===== config.mk =====
export PLATFORM = asap7
export DESIGN_NAME = ahb_button_input
export DESIGN_NICKNAME = d
export VERILOG_FILES = /design/src/rtl/button_pkg.sv /design/src/rtl/button_debounce.sv /design/src/rtl/ahb_button_input.sv
export SDC_FILE = /design/constraint.sdc
export NUM_CORES = 1
export LEC_CHECK = 0
export BUFFER_PORTS_ARGS = -buffer_cell BUFx4_ASAP7_75t_R
export CORE_ASPECT_RATIO = 1.1
export CORE_MARGIN = 1
export CORE_UTILIZATION = 53
export CORNER = TC
export CTS_CLUSTER_DIAMETER = 15
export DETAILED_ROUTE_END_ITERATION = 7
export GPL_TIMING_DRIVEN = 0
export PLACE_DENSITY = 0.84
export SETUP_SLACK_MARGIN = 5.0
export SKIP_LAST_GASP = 1
export SLEW_MARGIN = 25
export SYNTH_ARGS = -nofsm -noshare
export SYNTH_HDL_FRONTEND = slang
export SYNTH_SLANG_ARGS = --single-unit

===== constraint.sdc =====
# times in ps, capacitances in fF
create_clock -name HCLK -period 510 [get_ports HCLK]
set_clock_uncertainty 20 [all_clocks]
set_input_delay 25.5 -clock HCLK [delete_from_list [all_inputs] [get_ports HCLK]]
set_output_delay 25.5 -clock HCLK [all_outputs]
set_load 1 [all_outputs]

===== src/rtl/button_pkg.sv =====
// Shared constants for the button input peripheral:
// register offsets, bus transfer encodings and counter width.
package button_pkg;

  localparam logic [1:0] FLAGS_ADDR = 2'd0;
  localparam logic [1:0] LEVEL_ADDR = 2'd1;
  localparam logic [1:0] COUNT_ADDR = 2'd2;

  localparam logic [1:0] HTRANS_IDLE   = 2'b00;
  localparam logic [1:0] HTRANS_NONSEQ = 2'b10;

  localparam int CNT_W = 8;

  // NONSEQ and SEQ both carry HTRANS[1]; IDLE and BUSY do not.
  function automatic logic trans_valid(input logic [1:0] t);
    return (t & HTRANS_NONSEQ) != HTRANS_IDLE;
  endfunction

endpackage


===== src/rtl/button_debounce.sv =====
// One button: two-flop synchroniser, stability counter,
// debounced level and a single-cycle press pulse.
module button_debounce
  import button_pkg::*;
#(
  parameter int DEBOUNCE_CYCLES = 1000
) (
  input  logic clk,
  input  logic rst_n,
  input  logic btn_n,
  output logic level,
  output logic press
);

  localparam int CW = $clog2(DEBOUNCE_CYCLES);
  localparam logic [CW-1:0] CMAX = CW'(DEBOUNCE_CYCLES - 1);

  logic          s1;
  logic          s2;
  logic          raw;
  logic          hit;
  logic [CW-1:0] cnt;

  assign raw = ~s2;
  assign hit = (raw != level) && (cnt == CMAX);
  // Pulse on the edge that raises the level, so the
  // flag and counter update together with it.
  assign press = hit & raw;

  always_ff @(posedge clk) begin
    if (!rst_n) begin
      s1    <= 1'b1;
      s2    <= 1'b1;
      cnt   <= '0;
      level <= 1'b0;
    end else begin
      s1 <= btn_n;
      s2 <= s1;
      if (raw == level) begin
        cnt <= '0;
      end else if (hit) begin
        level <= raw;
        cnt   <= '0;
      end else begin
        cnt <= cnt + CW'(1);
      end
    end
  end

endmodule


===== src/rtl/ahb_button_input.sv =====
// AHB-Lite read-only button peripheral: debounced levels,
// read-to-clear press flags and per-button press counters.
module ahb_button_input
  import button_pkg::*;
#(
  parameter int NUM_BUTTONS     = 2,
  parameter int DEBOUNCE_CYCLES = 1000
) (
  input  logic                   HCLK,
  input  logic                   HRESETn,
  input  logic [31:0]            HADDR,
  input  logic [31:0]            HWDATA,
  input  logic                   HWRITE,
  input  logic                   HREADY,
  input  logic                   HSEL,
  input  logic [2:0]             HSIZE,
  input  logic [1:0]             HTRANS,
  output logic [31:0]            HRDATA,
  output logic                   HREADYOUT,
  input  logic [NUM_BUTTONS-1:0] nButton
);

  logic [NUM_BUTTONS-1:0] level;
  logic [NUM_BUTTONS-1:0] press;
  logic [NUM_BUTTONS-1:0] flags;
  logic [NUM_BUTTONS-1:0] clr;
  logic [CNT_W-1:0]       count [NUM_BUTTONS];

  logic        accept;
  logic        rd_pend;
  logic [1:0]  addr_q;
  logic [31:0] flags_w;
  logic [31:0] level_w;
  logic [31:0] count_w;
  logic        unused;

  assign unused = ^{HWDATA, HSIZE, HADDR[31:4], HADDR[1:0]};

  for (genvar i = 0; i < NUM_BUTTONS; i++) begin : g_btn
    button_debounce #(
      .DEBOUNCE_CYCLES(DEBOUNCE_CYCLES)
    ) u_db (
      .clk  (HCLK),
      .rst_n(HRESETn),
      .btn_n(nButton[i]),
      .level(level[i]),
      .press(press[i])
    );
  end

  assign accept = HSEL & HREADY & trans_valid(HTRANS);

  always_ff @(posedge HCLK) begin
    if (!HRESETn) begin
      rd_pend <= 1'b0;
      addr_q  <= '0;
    end else begin
      rd_pend <= accept & ~HWRITE;
      if (accept) addr_q <= HADDR[3:2];
    end
  end

  // Clear only what was returned; a press at this edge re-sets.
  assign clr = (rd_pend && addr_q == FLAGS_ADDR) ? flags : '0;

  always_ff @(posedge HCLK) begin
    if (!HRESETn) begin
      flags <= '0;
      for (int i = 0; i < NUM_BUTTONS; i++) count[i] <= '0;
    end else begin
      flags <= (flags & ~clr) | press;
      for (int i = 0; i < NUM_BUTTONS; i++) begin
        if (press[i]) count[i] <= count[i] + CNT_W'(1);
      end
    end
  end

  assign flags_w = {{(32-NUM_BUTTONS){1'b0}}, flags};
  assign level_w = {{(32-NUM_BUTTONS){1'b0}}, level};

  always_comb begin
    count_w = '0;
    for (int i = 0; i < NUM_BUTTONS; i++) begin
      count_w[CNT_W*i +: CNT_W] = count[i];
    end
  end

  always_comb begin
    HRDATA = '0;
    if (rd_pend) begin
      unique case (1'b1)
        (addr_q == FLAGS_ADDR): HRDATA = flags_w;
        (addr_q == LEVEL_ADDR): HRDATA = level_w;
        (addr_q == COUNT_ADDR): HRDATA = count_w;
        default:                HRDATA = '0;
      endcase
    end
  end

  assign HREADYOUT = 1'b1;

endmodule

* Word-level counts from Yosys, hierarchy flattened
Memory sizes are Yosys's and may differ from the RTL's. Cells that the tools add are included.
Operators by class: bitwise logic cells 16, reductions and logical operators 8, muxes and demuxes 12, add/subtract/negate cells 4, equal/unequal tests 8
Operator list (count):
- $pmux W16 S3 | 1
- $mux W32 | 1
- $add A10 B1 Y10 const B | 2
- $eq A10 B10 Y1 const B | 2
- $add A8 B1 Y8 const B | 2
- $mux W8 | 2
- $mux W1 | 7
- $not A1 Y1 | 6
- $reduce_or A3 Y1 | 2
- $and A1 B1 Y1 | 5
- $reduce_and A2 Y1 | 2
- $logic_and A1 B1 Y1 | 3
- $and A2 B2 Y2 | 1
- $eq A1 B1 Y1 | 2
- $eq A2 B1 Y1 const B | 1
- $eq A2 B2 Y1 const B | 1
- $logic_not A2 Y1 | 1
- $mux W2 | 1
- $ne A1 B1 Y1 | 2
- $not A2 Y2 | 1
- $or A1 B1 Y1 | 2
- $or A2 B2 Y2 | 1
Storage, ports and cells: flip-flop bits (word level) 31, output and inout bits 33, logic and storage cells 60, memories kept 1, bits of input ports 76, RAM bits 16
Memory list:
- count | depth 2, bits a word 8, rd ports 2, clocked after memory_dff 0, wr ports 2, line ahb_button_input.sv:27 | logic [CNT_W-1:0] count [NUM_BUTTONS];

* Logic depth before layout (Yosys ltp)
Gate-level depths: netlist of run 1.
depth in word-level cells 8, mapped depth 7, depth with buffers taken out 5

* By module
Synthesis of run 1 repeated with hierarchy kept, for this count alone.
Unflattened totals: cell total of the unflattened synthesis 250, area, all modules 33.709 µm²
By module, submodules not included:
- button_debounce | cells each 58, instances 2, area each 8.675 µm², seq. area each 3.791 µm²
- ahb_button_input | cells each 134, instances 1, area each 16.359 µm², seq. area each 6.124 µm²

* Worst setup path before layout of run 1
Ideal clock, no wire load.
path kind register to register, from reg g_btn[0].u_db.cnt[0], to mem count[0][3], library setup time 17.4 ps, arrival 272.0 ps, setup slack 200.6 ps, clock period less this slack 309.4 ps, stages on the path, launching flop included 7, data required time 472.6 ps, buffers on the path 1, cells stage by stage DFFHQNx1 > OR4x1 > OR4x1 > BUFx3 > OR5x1 > XOR2x2 > AND2x2
RTL lines:
- start: declaration | line button_debounce.sv:22 | logic [CW-1:0] cnt;
- start signal: assignment | line button_debounce.sv:45 | cnt <= cnt + CW'(1);
- end: declaration | line ahb_button_input.sv:27

* Worst setup path in the final report of run 1
from reg addr_q[0], to out HRDATA[14]
On the way: longest elaborated chain between the ends 3, elaborated cells between the ends (all ways) 5, those cells by class 2 x eq/ne; 2 x mux; 1 x reduce/logical
Ends and longest elaborated chain:
- start: declaration | line ahb_button_input.sv:31 | logic [1:0] addr_q;
- start signal: assignment | line ahb_button_input.sv:59 | if (accept) addr_q <= HADDR[3:2];
- $eq A2 B2 Y1, or another cell as far along | line ahb_button_input.sv:94 | (addr_q == COUNT_ADDR): HRDATA = count_w;
- $pmux W16 S3 * | line ahb_button_input.sv:91 | unique case (1'b1)
- $mux W32 * | line ahb_button_input.sv:90 | if (rd_pend) begin
- end: declaration | line ahb_button_input.sv:18 | output logic [31:0] HRDATA,
Mark *: on every way between the ends. The rest lies on a longest branch, timed or not.

==> impl_metrics.prom, run 1 <==
# TYPE chip_impl_metric gauge
chip_impl_metric{name="setup_tns",unit="ps"} 0
chip_impl_metric{name="io_pins",unit=""} 109
chip_impl_metric{name="clock_tree.buffer_depth",unit=""} 2
chip_impl_metric{name="viasPerCell",unit=""} 5.84
chip_impl_metric{name="layout_min_cycle_time",unit="ps"} 343
chip_impl_info{name="critical_path_class",value="reg -> out"} 1
chip_impl_info{name="critical_path.reg2reg.startpoint",value="g_btn[1].u_db.cnt[0]$_SDFF_PP0_"} 1
chip_impl_metric{name="power_density",unit="nW/um2"} 4540
chip_impl_metric{name="hpwl",unit="um"} 358
chip_impl_metric{name="port-buffer-count",unit=""} 24
chip_impl_metric{name="detailedPlace.worstSlack",unit="ps"} 187
chip_impl_metric{name="coreArea",unit="um2"} 59.9
chip_impl_metric{name="final_area",unit="um2"} 39.0
chip_impl_metric{name="placed_cells",unit=""} 342
chip_impl_metric{name="die_x",unit="um"} 9.44
chip_impl_metric{name="finalNetCount",unit=""} 381
chip_impl_metric{name="placed_area",unit="um2"} 37.1
chip_impl_info{name="run_status",value="complete, no violations"} 1
chip_impl_metric{name="drv_cap",unit=""} 0
chip_impl_metric{name="floorplan.die.height",unit="um"} 10.2
chip_impl_metric{name="max_slew.worst_pin.slew",unit="ps"} 66.9
chip_impl_metric{name="finalNonFillerCells",unit=""} 365
chip_impl_metric{name="worst-r2r-setup-slack",unit="ps"} 181
chip_impl_metric{name="route.vias.total",unit=""} 2132
chip_impl_metric{name="route.detailed.wl_per_inst",unit="um"} 1.35
chip_impl_metric{name="drc",unit=""} 0
chip_impl_metric{name="ys_seq_area_frac",unit=""} 0.425
chip_impl_metric{name="initial_utilization",unit=""} 0.538
chip_impl_metric{name="total_power",unit="uW"} 177
chip_impl_info{name="mostFrequentLayoutCells",value="BUFx2_ASAP7_75t_R (47), DFFHQNx1_ASAP7_75t_R (47), NAND2x1_ASAP7_75t_R (25)"} 1
chip_impl_metric{name="setup_ws",unit="ps"} 167
chip_impl_metric{name="globalRouteTotalUtil",unit=""} 0.0680
chip_impl_metric{name="n_fill_cell",unit=""} 302
chip_impl_metric{name="clock-sinks",unit=""} 47
chip_impl_metric{name="data_arrival_critical_path",unit="ps"} 297
chip_impl_metric{name="antenna_left",unit=""} 0
chip_impl_metric{name="reg2reg_depth",unit=""} 6
chip_impl_metric{name="report.final.hold_viol_count",unit=""} 0
chip_impl_metric{name="detailedRoute.firstPassIterationCount",unit=""} 3
chip_impl_metric{name="clkLatencyLatePin",unit="ps"} 57
chip_impl_info{name="crit_path_end_kind",value="output pin"} 1
chip_impl_metric{name="yosys_warnings",unit=""} 1
chip_impl_info{name="critical_path.endpoint",value="HRDATA[14]"} 1
chip_impl_metric{name="static-leakage-power",unit="nW"} 37.8
chip_impl_metric{name="pin_count_of_the_biggest_net_entering_global_routing",unit=""} 14
chip_impl_info{name="clock_root_buffer",value="BUFx2_ASAP7_75t_R"} 1
chip_impl_metric{name="grt_overflow_total",unit=""} 0
chip_impl_metric{name="cts_made_buffers",unit=""} 5
chip_impl_metric{name="power.ir.vdd_worst",unit="mV"} 1.28
chip_impl_metric{name="synthDistinctLibCells",unit=""} 25
chip_impl_metric{name="timing.final.setup_violations",unit=""} 0
chip_impl_metric{name="critPathRequiredTime",unit="ps"} 465
chip_impl_metric{name="num_rows",unit=""} 30
chip_impl_metric{name="synthesis.area_per_instance",unit="um2"} 0.133
chip_impl_info{name="rsz0062_at_grt",value="no"} 1
chip_impl_metric{name="slew_viol_final",unit=""} 0
chip_impl_metric{name="finalWeightedCongestion",unit=""} 0.523
chip_impl_metric{name="mapped_cell_area",unit="um2"} 32.3
chip_impl_info{name="worstSetupStartpointType",value="flip-flop"} 1
chip_impl_metric{name="dieArea",unit="um2"} 96.1
chip_impl_metric{name="antenna_cells",unit=""} 0
chip_impl_info{name="timing.hold.worst.class",value="in -> reg"} 1
chip_impl_metric{name="wirelength",unit="um"} 494
chip_impl_metric{name="first_global_vias",unit=""} 2019
chip_impl_metric{name="synth_seq_cells",unit=""} 47
chip_impl_metric{name="grt_pass1_wl",unit="um"} 845
chip_impl_metric{name="cts_setup_buffers",unit=""} 0
chip_impl_metric{name="post_route_cells_drive_above_1_share",unit=""} 0.416
chip_impl_info{name="r2r-end",value="count[0][15]$_SDFFCE_PN0P_"} 1
chip_impl_info{name="tritoncts",value="built"} 1
chip_impl_metric{name="largest_fanout_on_the_critical_path",unit=""} 10
chip_impl_metric{name="slew_headroom",unit=""} 0.791
chip_impl_metric{name="fmax",unit="GHz"} 2.92
chip_impl_metric{name="area_growth_syn_to_layout",unit="%"} 20.8
chip_impl_info{name="timing.critical_path.from",value="addr_q[0]$_SDFFE_PN0P_"} 1
chip_impl_metric{name="worst_setup_hold_path_clk_slew",unit="ps"} 43
chip_impl_metric{name="fin_crit_sh",unit=""} 0.672
chip_impl_metric{name="detail_route.iter0.violations",unit=""} 36
chip_impl_metric{name="postSynthCellCount",unit=""} 243
chip_impl_metric{name="cts_max_level",unit=""} 2
## timing repair
| item | CTS | global route |
|---|---|---|
| hold buffers | 16 | 0 |
| endpoints found under the hold margin | 9 | 0 |
| endpoints found under the setup margin | 0 | 0 |
| resized for setup | 0 | 0 |
## cell type report
| class | count | area, um2 | share of cell area |
|---|---|---|---|
| well taps | 60 | 1.75 | 0.0449 |
| plain buffers | 29 | 2.27 | 0.0584 |
| inverters | 8 | 0.350 | 0.00898 |
| flip-flops and latches | 47 | 13.7 | 0.352 |
| tie cells | 17 | 0.744 | 0.0191 |
| multi-input cells | 157 | 15.8 | 0.406 |
| clock buffers | 7 | 0.685 | 0.0176 |
| repair buffers | 40 | 3.62 | 0.0928 |
## critical path: stages (launching register included)
cell and delay (ps):
DFFHQNx1_ASAP7_75t_R 75, INVx1_ASAP7_75t_R 22, OR3x1_ASAP7_75t_R 30, BUFx2_ASAP7_75t_R 29, BUFx2_ASAP7_75t_R 42, NOR2x1_ASAP7_75t_R 16
BUFx4_ASAP7_75t_R 26
## cells in the mapped netlist, drive strengths merged
| cell type | n | share of area |
|---|---|---|
| AND2 | 17 | 0.046 |
| AND3 | 25 | 0.068 |
| AOI21 | 1 | 0.0036 |
| BUF | 29 | 0.071 |
| DFFHQN | 47 | 0.42 |
| INV | 8 | 0.011 |
| NAND2 | 25 | 0.068 |
| NAND3 | 1 | 0.0050 |
| NOR2 | 14 | 0.038 |
| NOR3 | 1 | 0.0050 |
| OA21 | 2 | 0.0063 |
| OA211 | 6 | 0.022 |
| OAI21 | 7 | 0.025 |
| OAI22 | 2 | 0.0090 |
| OR2 | 10 | 0.027 |
| OR3 | 15 | 0.041 |
| OR4 | 12 | 0.038 |
| OR5 | 4 | 0.014 |
| TIEHI | 1 | 0.0014 |
| TIELO | 1 | 0.0014 |
| XNOR2 | 3 | 0.015 |
| XOR2 | 12 | 0.060 |
## per-stage QoR
step | utilization | hold slack, ps
3_5_place_dp | 0.619 | 26.5
4_1_cts | 0.650 | 7.73
6_report | 0.650 | 7.68
3_3_place_gp | 0.619 | 26.1
5_1_grt | 0.650 | 6.58
2_1_floorplan | - | 5.14
## worst min path at each step
stage	start	to	slack (ps)	depth (start not counted)
floorplan	HWRITE	rd_pend$_SDFF_PN0_	5	1
global placement	g_btn[0].u_db.s1$_SDFF_PN1_	g_btn[0].u_db.s2$_SDFF_PN1_	26	1
detailed placement	g_btn[1].u_db.s1$_SDFF_PN1_	g_btn[1].u_db.s2$_SDFF_PN1_	26	1
CTS	HRESETn	g_btn[0].u_db.level$_SDFFE_PN0P_	8	3
global route	HRESETn	g_btn[0].u_db.level$_SDFFE_PN0P_	7	3
finish	HRESETn	g_btn[0].u_db.level$_SDFFE_PN0P_	8	3
## state kept, by name, summed over array words and instances (netlist names)
| register | count |
|---|---|
| g_btn.u_db.s2 | 2 |
| g_btn.u_db.s1 | 2 |
| rd_pend | 1 |
| count | 16 |
| g_btn.u_db.level | 2 |
| g_btn.u_db.cnt | 20 |
| addr_q | 2 |
| flags | 2 |
## power by group
group,leakage [nW],switching (mW),internal [mW]
Combinational,26.7,0.00549,0.00693
Clock,0.784,0.0330,0.0218
Sequential,10.3,0.000766,0.109
## routing by layer
| metal | share of wire | vias to the layer above | global-route usage | wire length, um |
|---|---|---|---|---|
| M1 | - | 899 | - | - |
| M2 | 0.37 | 1091 | 0.137 | 182 |
| M3 | 0.47 | 107 | 0.138 | 234 |
| M4 | 0.10 | 35 | 0.0293 | 50 |
| M5 | 0.055 | 0 | 0.0277 | 27 |
| M6 | 0 | 0 | 0 | 0 |
| M7 | 0 | - | 0 | 0 |
## cells by family after synthesis
family	count (synthesis)	share of synthesized area
and+or+nand+nor	124	0.350
DFF	47	0.425
other	2	0.00271
buffers and inverters	37	0.0814
AOI/OAI and AO/OA	18	0.0660
xor gates and xnor gates	15	0.0746
Note: power is estimated with default switching activity, not from simulation.
==> inputs of run 2 (changes only) <==
Settings changed: CORE_UTILIZATION 53 to 49, PLACE_DENSITY 0.84 to 0.78.
Clock period 510 ps to 350 ps, I/O delays scaled along.
==> impl_metrics.prom, run 2 (synthesized netlist as in run 1, its figures left out) <==
# TYPE chip_impl_metric gauge
chip_impl_info{name="timing.hold.worst.class",value="in -> reg"} 1
chip_impl_metric{name="number_of_flip_flops_under_the_largest_register_name",unit=""} 20
chip_impl_metric{name="drc",unit=""} 0
chip_impl_metric{name="grt_pass1_wl",unit="um"} 823
chip_impl_metric{name="first_global_vias",unit=""} 1988
chip_impl_info{name="path_common_cell",value="BUFx2_ASAP7_75t_R"} 1
chip_impl_metric{name="placed_area",unit="um2"} 37.2
chip_impl_info{name="critical_path_class",value="reg -> out"} 1
chip_impl_info{name="mostFrequentLayoutCells",value="BUFx2_ASAP7_75t_R (49), DFFHQNx1_ASAP7_75t_R (47), NAND2x1_ASAP7_75t_R (25)"} 1
chip_impl_metric{name="power_density",unit="nW/um2"} 6600
chip_impl_metric{name="initial_utilization",unit=""} 0.503
chip_impl_metric{name="fin_crit_sh",unit=""} 0.940
chip_impl_metric{name="timing.final.setup_violations",unit=""} 0
chip_impl_info{name="run_status",value="complete, no violations"} 1
chip_impl_metric{name="dieArea",unit="um2"} 102
chip_impl_metric{name="max_slew.worst_pin.slew",unit="ps"} 64.9
chip_impl_metric{name="area_growth_syn_to_layout",unit="%"} 21.6
chip_impl_metric{name="antenna_cells",unit=""} 0
chip_impl_metric{name="critical_path.max_stage_delay",unit="ps"} 55
chip_impl_metric{name="report.final.hold_viol_count",unit=""} 0
chip_impl_metric{name="die_x",unit="um"} 9.74
chip_impl_metric{name="clock-sinks",unit=""} 47
chip_impl_metric{name="slew_headroom",unit=""} 0.797
chip_impl_metric{name="largest_fanout_on_the_critical_path",unit=""} 10
chip_impl_metric{name="worst_setup_hold_path_clk_slew",unit="ps"} 40
chip_impl_info{name="largest_registers",value="g_btn.u_db.cnt (20), count (16)"} 1
chip_impl_metric{name="floorplan.die.height",unit="um"} 10.5
chip_impl_metric{name="data_arrival_critical_path",unit="ps"} 291
chip_impl_metric{name="clock_tree.buffer_depth",unit=""} 2
chip_impl_metric{name="drv_cap",unit=""} 0
chip_impl_metric{name="grt_overflow_total",unit=""} 0
chip_impl_info{name="layout_commonest_cell",value="BUFx2_ASAP7_75t_R"} 1
chip_impl_metric{name="detailedRoute.firstPassIterationCount",unit=""} 3
chip_impl_metric{name="post_route_cells_drive_above_1_share",unit=""} 0.422
chip_impl_metric{name="slew_viol_final",unit=""} 0
chip_impl_metric{name="fmax",unit="GHz"} 3.04
chip_impl_metric{name="critPathRequiredTime",unit="ps"} 313
chip_impl_metric{name="static-leakage-power",unit="nW"} 38.1
chip_impl_info{name="rsz0062_at_grt",value="no"} 1
chip_impl_metric{name="num_rows",unit=""} 31
chip_impl_metric{name="port-buffer-count",unit=""} 24
chip_impl_metric{name="antenna_left",unit=""} 0
chip_impl_info{name="worstSetupStartpointType",value="flip-flop"} 1
chip_impl_info{name="clock_root_buffer",value="BUFx2_ASAP7_75t_R"} 1
chip_impl_metric{name="finalNetCount",unit=""} 383
chip_impl_metric{name="pin_count_of_the_biggest_net_entering_global_routing",unit=""} 14
chip_impl_metric{name="cts_made_buffers",unit=""} 5
chip_impl_metric{name="cts-resized-gates",unit=""} 0
chip_impl_metric{name="coreArea",unit="um2"} 64.2
chip_impl_metric{name="layout_min_cycle_time",unit="ps"} 329
chip_impl_info{name="tritoncts",value="built"} 1
chip_impl_metric{name="globalRouteTotalUtil",unit=""} 0.0599
chip_impl_metric{name="wirelength",unit="um"} 470
chip_impl_metric{name="finalWeightedCongestion",unit=""} 0.546
chip_impl_metric{name="setup_tns",unit="ps"} 0
chip_impl_metric{name="viasPerCell",unit=""} 5.52
chip_impl_metric{name="io_pins",unit=""} 109
chip_impl_info{name="largest_register",value="g_btn.u_db.cnt"} 1
chip_impl_metric{name="cts_max_level",unit=""} 2
chip_impl_info{name="crit_path_end_kind",value="output pin"} 1
chip_impl_metric{name="route.detailed.wl_per_inst",unit="um"} 1.27
chip_impl_metric{name="power.ir.vdd_worst",unit="mV"} 1.62
chip_impl_info{name="worst_path_max_delay_cell",value="DFFHQNx1_ASAP7_75t_R"} 1
chip_impl_info{name="crit_path_cell_trace",value="BUFx2, OR3x1, BUFx2, BUFx2, NOR2x1, BUFx4"} 1
chip_impl_metric{name="detail_route.iter0.violations",unit=""} 38
chip_impl_metric{name="hpwl",unit="um"} 351
chip_impl_metric{name="clkLatencyLatePin",unit="ps"} 56
chip_impl_metric{name="final_area",unit="um2"} 39.2
chip_impl_metric{name="route.vias.total",unit=""} 2044
## run 2: cell count changes in the layout (fill, tap and decap cells not counted), sizes merged
cell / delta
BUF: +3
## run 2: critical path: cells and delay by family (launching register included)
family / cells / cell delay (ps)
buf+inv: 4 / 129
flops: 1 / 55
simple gates: 2 / 48
## run 2: power breakdown
part / leakage (nW) / internal, mW / switching [mW]
clock network: 0.784 / 0.0321 / 0.0488
logic: 27.0 / 0.0105 / 0.00792
registers: 10.3 / 0.158 / 0.00103
## run 2: repair_timing
action | CTS | global route
setup buffers | 0 | 2
setup endpoints to repair | 0 | 6
hold buffers | 16 | 0
hold endpoints to repair | 19 | 0
## run 2: metrics by stage
stage / power, mW / std cells / setup WS, ps / hold WS (ps) / utilization
after floorplan: 0.178 / 258 / 40.6 / -2.86 / -
after global placement: 0.182 / 344 / 32.0 / 20.5 / 0.579
after detailed placement: 0.182 / 344 / 30.3 / 20.5 / 0.579
after CTS: 0.259 / 368 / 15.1 / 1.56 / 0.608
after global routing: 0.264 / 370 / 8.18 / 0.913 / 0.611
final: 0.259 / 370 / 21.1 / 3.75 / 0.611
## run 2: area by class of cell
type | count | area (um2)
buffer | 29 | 2.27
clock buffer | 8 | 0.714
fill | 338 | 25.0
inverter | 8 | 0.350
multi-input combinational | 157 | 15.8
sequential | 47 | 13.7
tap | 62 | 1.81
tie | 17 | 0.744
timing repair buffer | 42 | 3.79
## run 2: final timing paths
path         slack, ps  cells past startpoint                       startpoint                               end
max reg2reg         27                      6  g_btn[1].u_db.cnt[0]$_SDFF_PP0_        count[0][15]$_SDFFCE_PN0P_
min                  4                      3                          HRESETn  g_btn[1].u_db.level$_SDFFE_PN0P_
min reg2reg         25                      1      g_btn[1].u_db.s1$_SDFF_PN1_       g_btn[1].u_db.s2$_SDFF_PN1_
max                 21                      6           addr_q[1]$_SDFFE_PN0P_                         HRDATA[9]
## run 2: per-layer routing
layer	global-route usage	up-vias	wire, um
M7	0	-	0
M5	0.0191	0	15
M6	0	0	0
M2	0.136	1052	210
M1	-	904	-
M4	0.0246	20	29
M3	0.113	68	214
==> inputs of run 3 (changes only) <==
Settings changed: CORE_UTILIZATION 49 to 50, PLACE_DENSITY 0.78 to 0.79, SYNTH_HIERARCHICAL set to 1, SYNTH_MINIMUM_KEEP_SIZE set to 0.
==> impl_metrics.prom, run 3 <==
# TYPE chip_impl_metric gauge
chip_impl_info{name="run_status",value="complete, no violations"} 1
chip_impl_metric{name="clkLatencyLatePin",unit="ps"} 57
chip_impl_metric{name="num_rows",unit=""} 31
chip_impl_metric{name="cts_max_level",unit=""} 2
chip_impl_metric{name="globalRouteTotalUtil",unit=""} 0.0672
chip_impl_info{name="min_from",value="HTRANS[1]"} 1
chip_impl_metric{name="worst_setup_hold_path_clk_slew",unit="ps"} 46
chip_impl_info{name="synth.largest_area_cell",value="DFFHQNx1_ASAP7_75t_R"} 1
chip_impl_info{name="post-synth-top-count-cell",value="DFFHQNx1_ASAP7_75t_R"} 1
chip_impl_metric{name="power.internal",unit="uW"} 215
chip_impl_metric{name="mapped_cell_area",unit="um2"} 33.7
chip_impl_info{name="clock_root_buffer",value="BUFx2_ASAP7_75t_R"} 1
chip_impl_metric{name="worst-r2r-setup-slack",unit="ps"} 10
chip_impl_metric{name="post_route_cells_drive_above_1_share",unit=""} 0.516
chip_impl_info{name="layout_commonest_cell",value="BUFx2_ASAP7_75t_R"} 1
chip_impl_metric{name="antenna_left",unit=""} 0
chip_impl_metric{name="synth_top_area_frac",unit=""} 0.407
chip_impl_info{name="ys_top_cells_by_area",value="DFFHQNx1_ASAP7_75t_R (41%), OAI21x1_ASAP7_75t_R (5.5%), BUFx2_ASAP7_75t_R (4.8%)"} 1
chip_impl_metric{name="worst-path-buf-inv",unit=""} 2
chip_impl_metric{name="yosys_warnings",unit=""} 34
chip_impl_metric{name="fin_crit_sh",unit=""} 0.970
chip_impl_metric{name="static-leakage-power",unit="nW"} 45.0
chip_impl_info{name="hold_end",value="addr_q[0]$_SDFFE_PN0P_"} 1
chip_impl_metric{name="route.vias.total",unit=""} 2284
chip_impl_metric{name="setup_tns",unit="ps"} 0
chip_impl_metric{name="power.ir.vdd_worst",unit="mV"} 2.11
chip_impl_metric{name="max_slew.worst_pin.slew",unit="ps"} 72.7
chip_impl_metric{name="fmax",unit="GHz"} 2.94
chip_impl_metric{name="hpwl",unit="um"} 379
chip_impl_metric{name="postSynthCellCount",unit=""} 250
chip_impl_metric{name="first_global_vias",unit=""} 2259
chip_impl_metric{name="data_arrival_critical_path",unit="ps"} 367
chip_impl_metric{name="power_density",unit="nW/um2"} 6440
chip_impl_metric{name="synthesis.area_per_instance",unit="um2"} 0.135
chip_impl_metric{name="number_of_flip_flops_under_the_largest_register_name",unit=""} 20
chip_impl_metric{name="layout_min_cycle_time",unit="ps"} 340
chip_impl_info{name="rsz0062_at_grt",value="yes"} 1
chip_impl_metric{name="final_area",unit="um2"} 43.1
chip_impl_info{name="timing.critical_path.max_delay_family",value="simple AND/OR/NAND/NOR gates"} 1
chip_impl_metric{name="area_growth_syn_to_layout",unit="%"} 28.0
chip_impl_info{name="largest_registers",value="g_btn.u_db/cnt (20), count (16)"} 1
chip_impl_metric{name="power.sequential.fraction",unit=""} 0.574
chip_impl_metric{name="dieArea",unit="um2"} 104
chip_impl_info{name="timing.hold.worst.class",value="in -> reg"} 1
chip_impl_metric{name="share_clk_of_total_power",unit=""} 0.357
chip_impl_metric{name="detailedRoute.firstPassIterationCount",unit=""} 3
chip_impl_metric{name="pin_count_of_the_biggest_net_entering_global_routing",unit=""} 16
chip_impl_metric{name="largest_fanout_on_the_critical_path",unit=""} 10
chip_impl_metric{name="reg2reg_depth",unit=""} 8
chip_impl_metric{name="switching_power_of_the_nets",unit="uW"} 63.1
chip_impl_metric{name="placed_area",unit="um2"} 38.8
chip_impl_info{name="mostFrequentLayoutCells",value="BUFx2_ASAP7_75t_R (50), DFFHQNx1_ASAP7_75t_R (47), BUFx4_ASAP7_75t_R (25)"} 1
chip_impl_metric{name="detail_route.iter0.violations",unit=""} 37
chip_impl_info{name="r2r-end",value="count[0][14]$_SDFFCE_PN0P_"} 1
chip_impl_metric{name="drc",unit=""} 0
chip_impl_metric{name="clock_tree.buffer_depth",unit=""} 2
chip_impl_metric{name="netSwitchingFraction",unit=""} 0.227
chip_impl_info{name="worstSetupStartpointType",value="flip-flop"} 1
chip_impl_metric{name="die_x",unit="um"} 9.83
chip_impl_metric{name="timing.final.setup_violations",unit=""} 0
chip_impl_metric{name="critical_path.max_stage_delay",unit="ps"} 62
chip_impl_metric{name="viasPerCell",unit=""} 5.67
chip_impl_metric{name="slew_viol_final",unit=""} 0
chip_impl_metric{name="final_core_utilization",unit=""} 0.663
chip_impl_metric{name="floorplan.die.height",unit="um"} 10.6
chip_impl_metric{name="coreArea",unit="um2"} 65.1
chip_impl_metric{name="cts_made_buffers",unit=""} 5
chip_impl_metric{name="finalNetCount",unit=""} 416
chip_impl_metric{name="wirelength",unit="um"} 538
chip_impl_metric{name="grt_overflow_total",unit=""} 0
chip_impl_info{name="critical_path.reg2reg.startpoint",value="g_btn[1].u_db/cnt[2]$_SDFF_PP0_"} 1
chip_impl_metric{name="slew_headroom",unit=""} 0.773
chip_impl_info{name="crit_path_cell_trace",value="OR3x2, OR5x1, BUFx6f, NOR2x2, INVx2, OR3x1, XOR2x2, AND2x2"} 1
chip_impl_metric{name="asyncSetResetFlopFracSynth",unit=""} 0
chip_impl_info{name="worst_path_max_delay_cell",value="DFFHQNx1_ASAP7_75t_R"} 1
chip_impl_metric{name="io_pins",unit=""} 109
chip_impl_metric{name="antenna_cells",unit=""} 0
chip_impl_info{name="largest_register",value="g_btn.u_db/cnt"} 1
chip_impl_metric{name="drv_cap",unit=""} 0
chip_impl_metric{name="critPathRequiredTime",unit="ps"} 377
chip_impl_metric{name="route.detailed.wl_per_inst",unit="um"} 1.33
chip_impl_metric{name="finalWeightedCongestion",unit=""} 0.540
chip_impl_metric{name="setup_ws",unit="ps"} 10.4
chip_impl_info{name="crit_path_end_kind",value="flip-flop"} 1
chip_impl_metric{name="port-buffer-count",unit=""} 25
chip_impl_info{name="ys_dominant_reg_cell",value="DFFHQNx1_ASAP7_75t_R"} 1
chip_impl_metric{name="clock-sinks",unit=""} 47
chip_impl_metric{name="synthDistinctLibCells",unit=""} 31
chip_impl_info{name="critical_path_class",value="reg -> reg"} 1
chip_impl_metric{name="initial_utilization",unit=""} 0.518
chip_impl_metric{name="worst_hold_depth",unit=""} 4
chip_impl_info{name="tritoncts",value="built"} 1
chip_impl_metric{name="synth_seq_cells",unit=""} 47
chip_impl_metric{name="report.final.hold_viol_count",unit=""} 0
chip_impl_metric{name="grt_pass1_wl",unit="um"} 931
chip_impl_metric{name="pwr-share-comb",unit=""} 0.069
chip_impl_info{name="synthTopCellsByCount",value="DFFHQNx1_ASAP7_75t_R (47), BUFx2_ASAP7_75t_R (22), NOR2x1_ASAP7_75t_R (16), OAI21x1_ASAP7_75t_R (16), OR2x2_ASAP7_75t_R (16)"} 1
chip_impl_metric{name="ys_seq_area_frac",unit=""} 0.407
chip_impl_metric{name="detailedPlace.worstSlack",unit="ps"} -18.3
==> run 3: worst max-delay path by stage <==
stage,cells past startpoint,slack [ps],to,from
after floorplan,8,-2,count[0][14]$_SDFFCE_PN0P_,g_btn[1].u_db/cnt[0]$_SDFF_PP0_
after global placement,8,-15,count[0][14]$_SDFFCE_PN0P_,g_btn[1].u_db/cnt[0]$_SDFF_PP0_
after detailed placement,8,-18,count[0][14]$_SDFFCE_PN0P_,g_btn[1].u_db/cnt[0]$_SDFF_PP0_
after CTS,8,9,count[0][14]$_SDFFCE_PN0P_,g_btn[1].u_db/cnt[8]$_SDFF_PP0_
after global routing,8,3,count[0][14]$_SDFFCE_PN0P_,g_btn[1].u_db/cnt[2]$_SDFF_PP0_
final,8,10,count[0][14]$_SDFFCE_PN0P_,g_btn[1].u_db/cnt[2]$_SDFF_PP0_
==> run 3: timing repair <==
action	CTS	global route
pin swaps	7	0
hold endpoints to repair	23	0
cloned	0	0
setup buffers	18	2
gates resized for setup	0	0
setup endpoints to repair	10	2
hold buffers	23	0
==> run 3: power by group through the flow <==
stage                     registers (mW)  logic [mW]  clock network [mW]
after CTS                          0.159      0.0191               0.100
final                              0.159      0.0192              0.0990
after global routing               0.159      0.0205               0.104
after floorplan                    0.167      0.0105                   0
after global placement             0.167      0.0147                   0
after detailed placement           0.167      0.0146                   0
==> run 3: per-stage QoR <==
step                hold WS [ps]  std cells  power, mW
detailed placement          22.5        352      0.182
global route                3.61        403      0.284
finish                      6.22        403      0.278
floorplan                  -7.79        265      0.177
global placement            22.8        352      0.182
CTS                         3.74        401      0.279
==> run 3: area by class of cell <==
class	instances	area, um2
flip-flops and latches	47	13.7
multi-input cells	159	17.1
repair buffers	68	5.98
plain buffers	27	2.16
tie cells	17	0.744
fillers	331	21.9
clock inverters	2	0.146
clock buffers	6	0.802
well taps	62	1.81
inverters	15	0.700
==> run 3: routing by layer <==
| layer | GRT usage | routed length, um | vias to the layer above |
|---|---|---|---|
| M1 | - | - | 999 |
| M5 | 0.0254 | 23 | 0 |
| M3 | 0.144 | 272 | 93 |
| M7 | 0 | 0 | - |
| M4 | 0.0232 | 40 | 25 |
| M6 | 0 | 0 | 0 |
| M2 | 0.134 | 201 | 1167 |
==> run 3: logic make-up after synthesis <==
family / share of synthesized area
AO/OA/AOI/OAI: 0.112
XOR/XNOR: 0.0619
buffers and inverters: 0.0835
flip-flops: 0.407
other: 0.00260
AND/OR/NAND/NOR: 0.333
==> run 3: worst min-delay path, delay by kind of cell <==
kind	cells	cell delay, ps
simple gates	1	15
buf+inv	2	39
compound gates	1	33
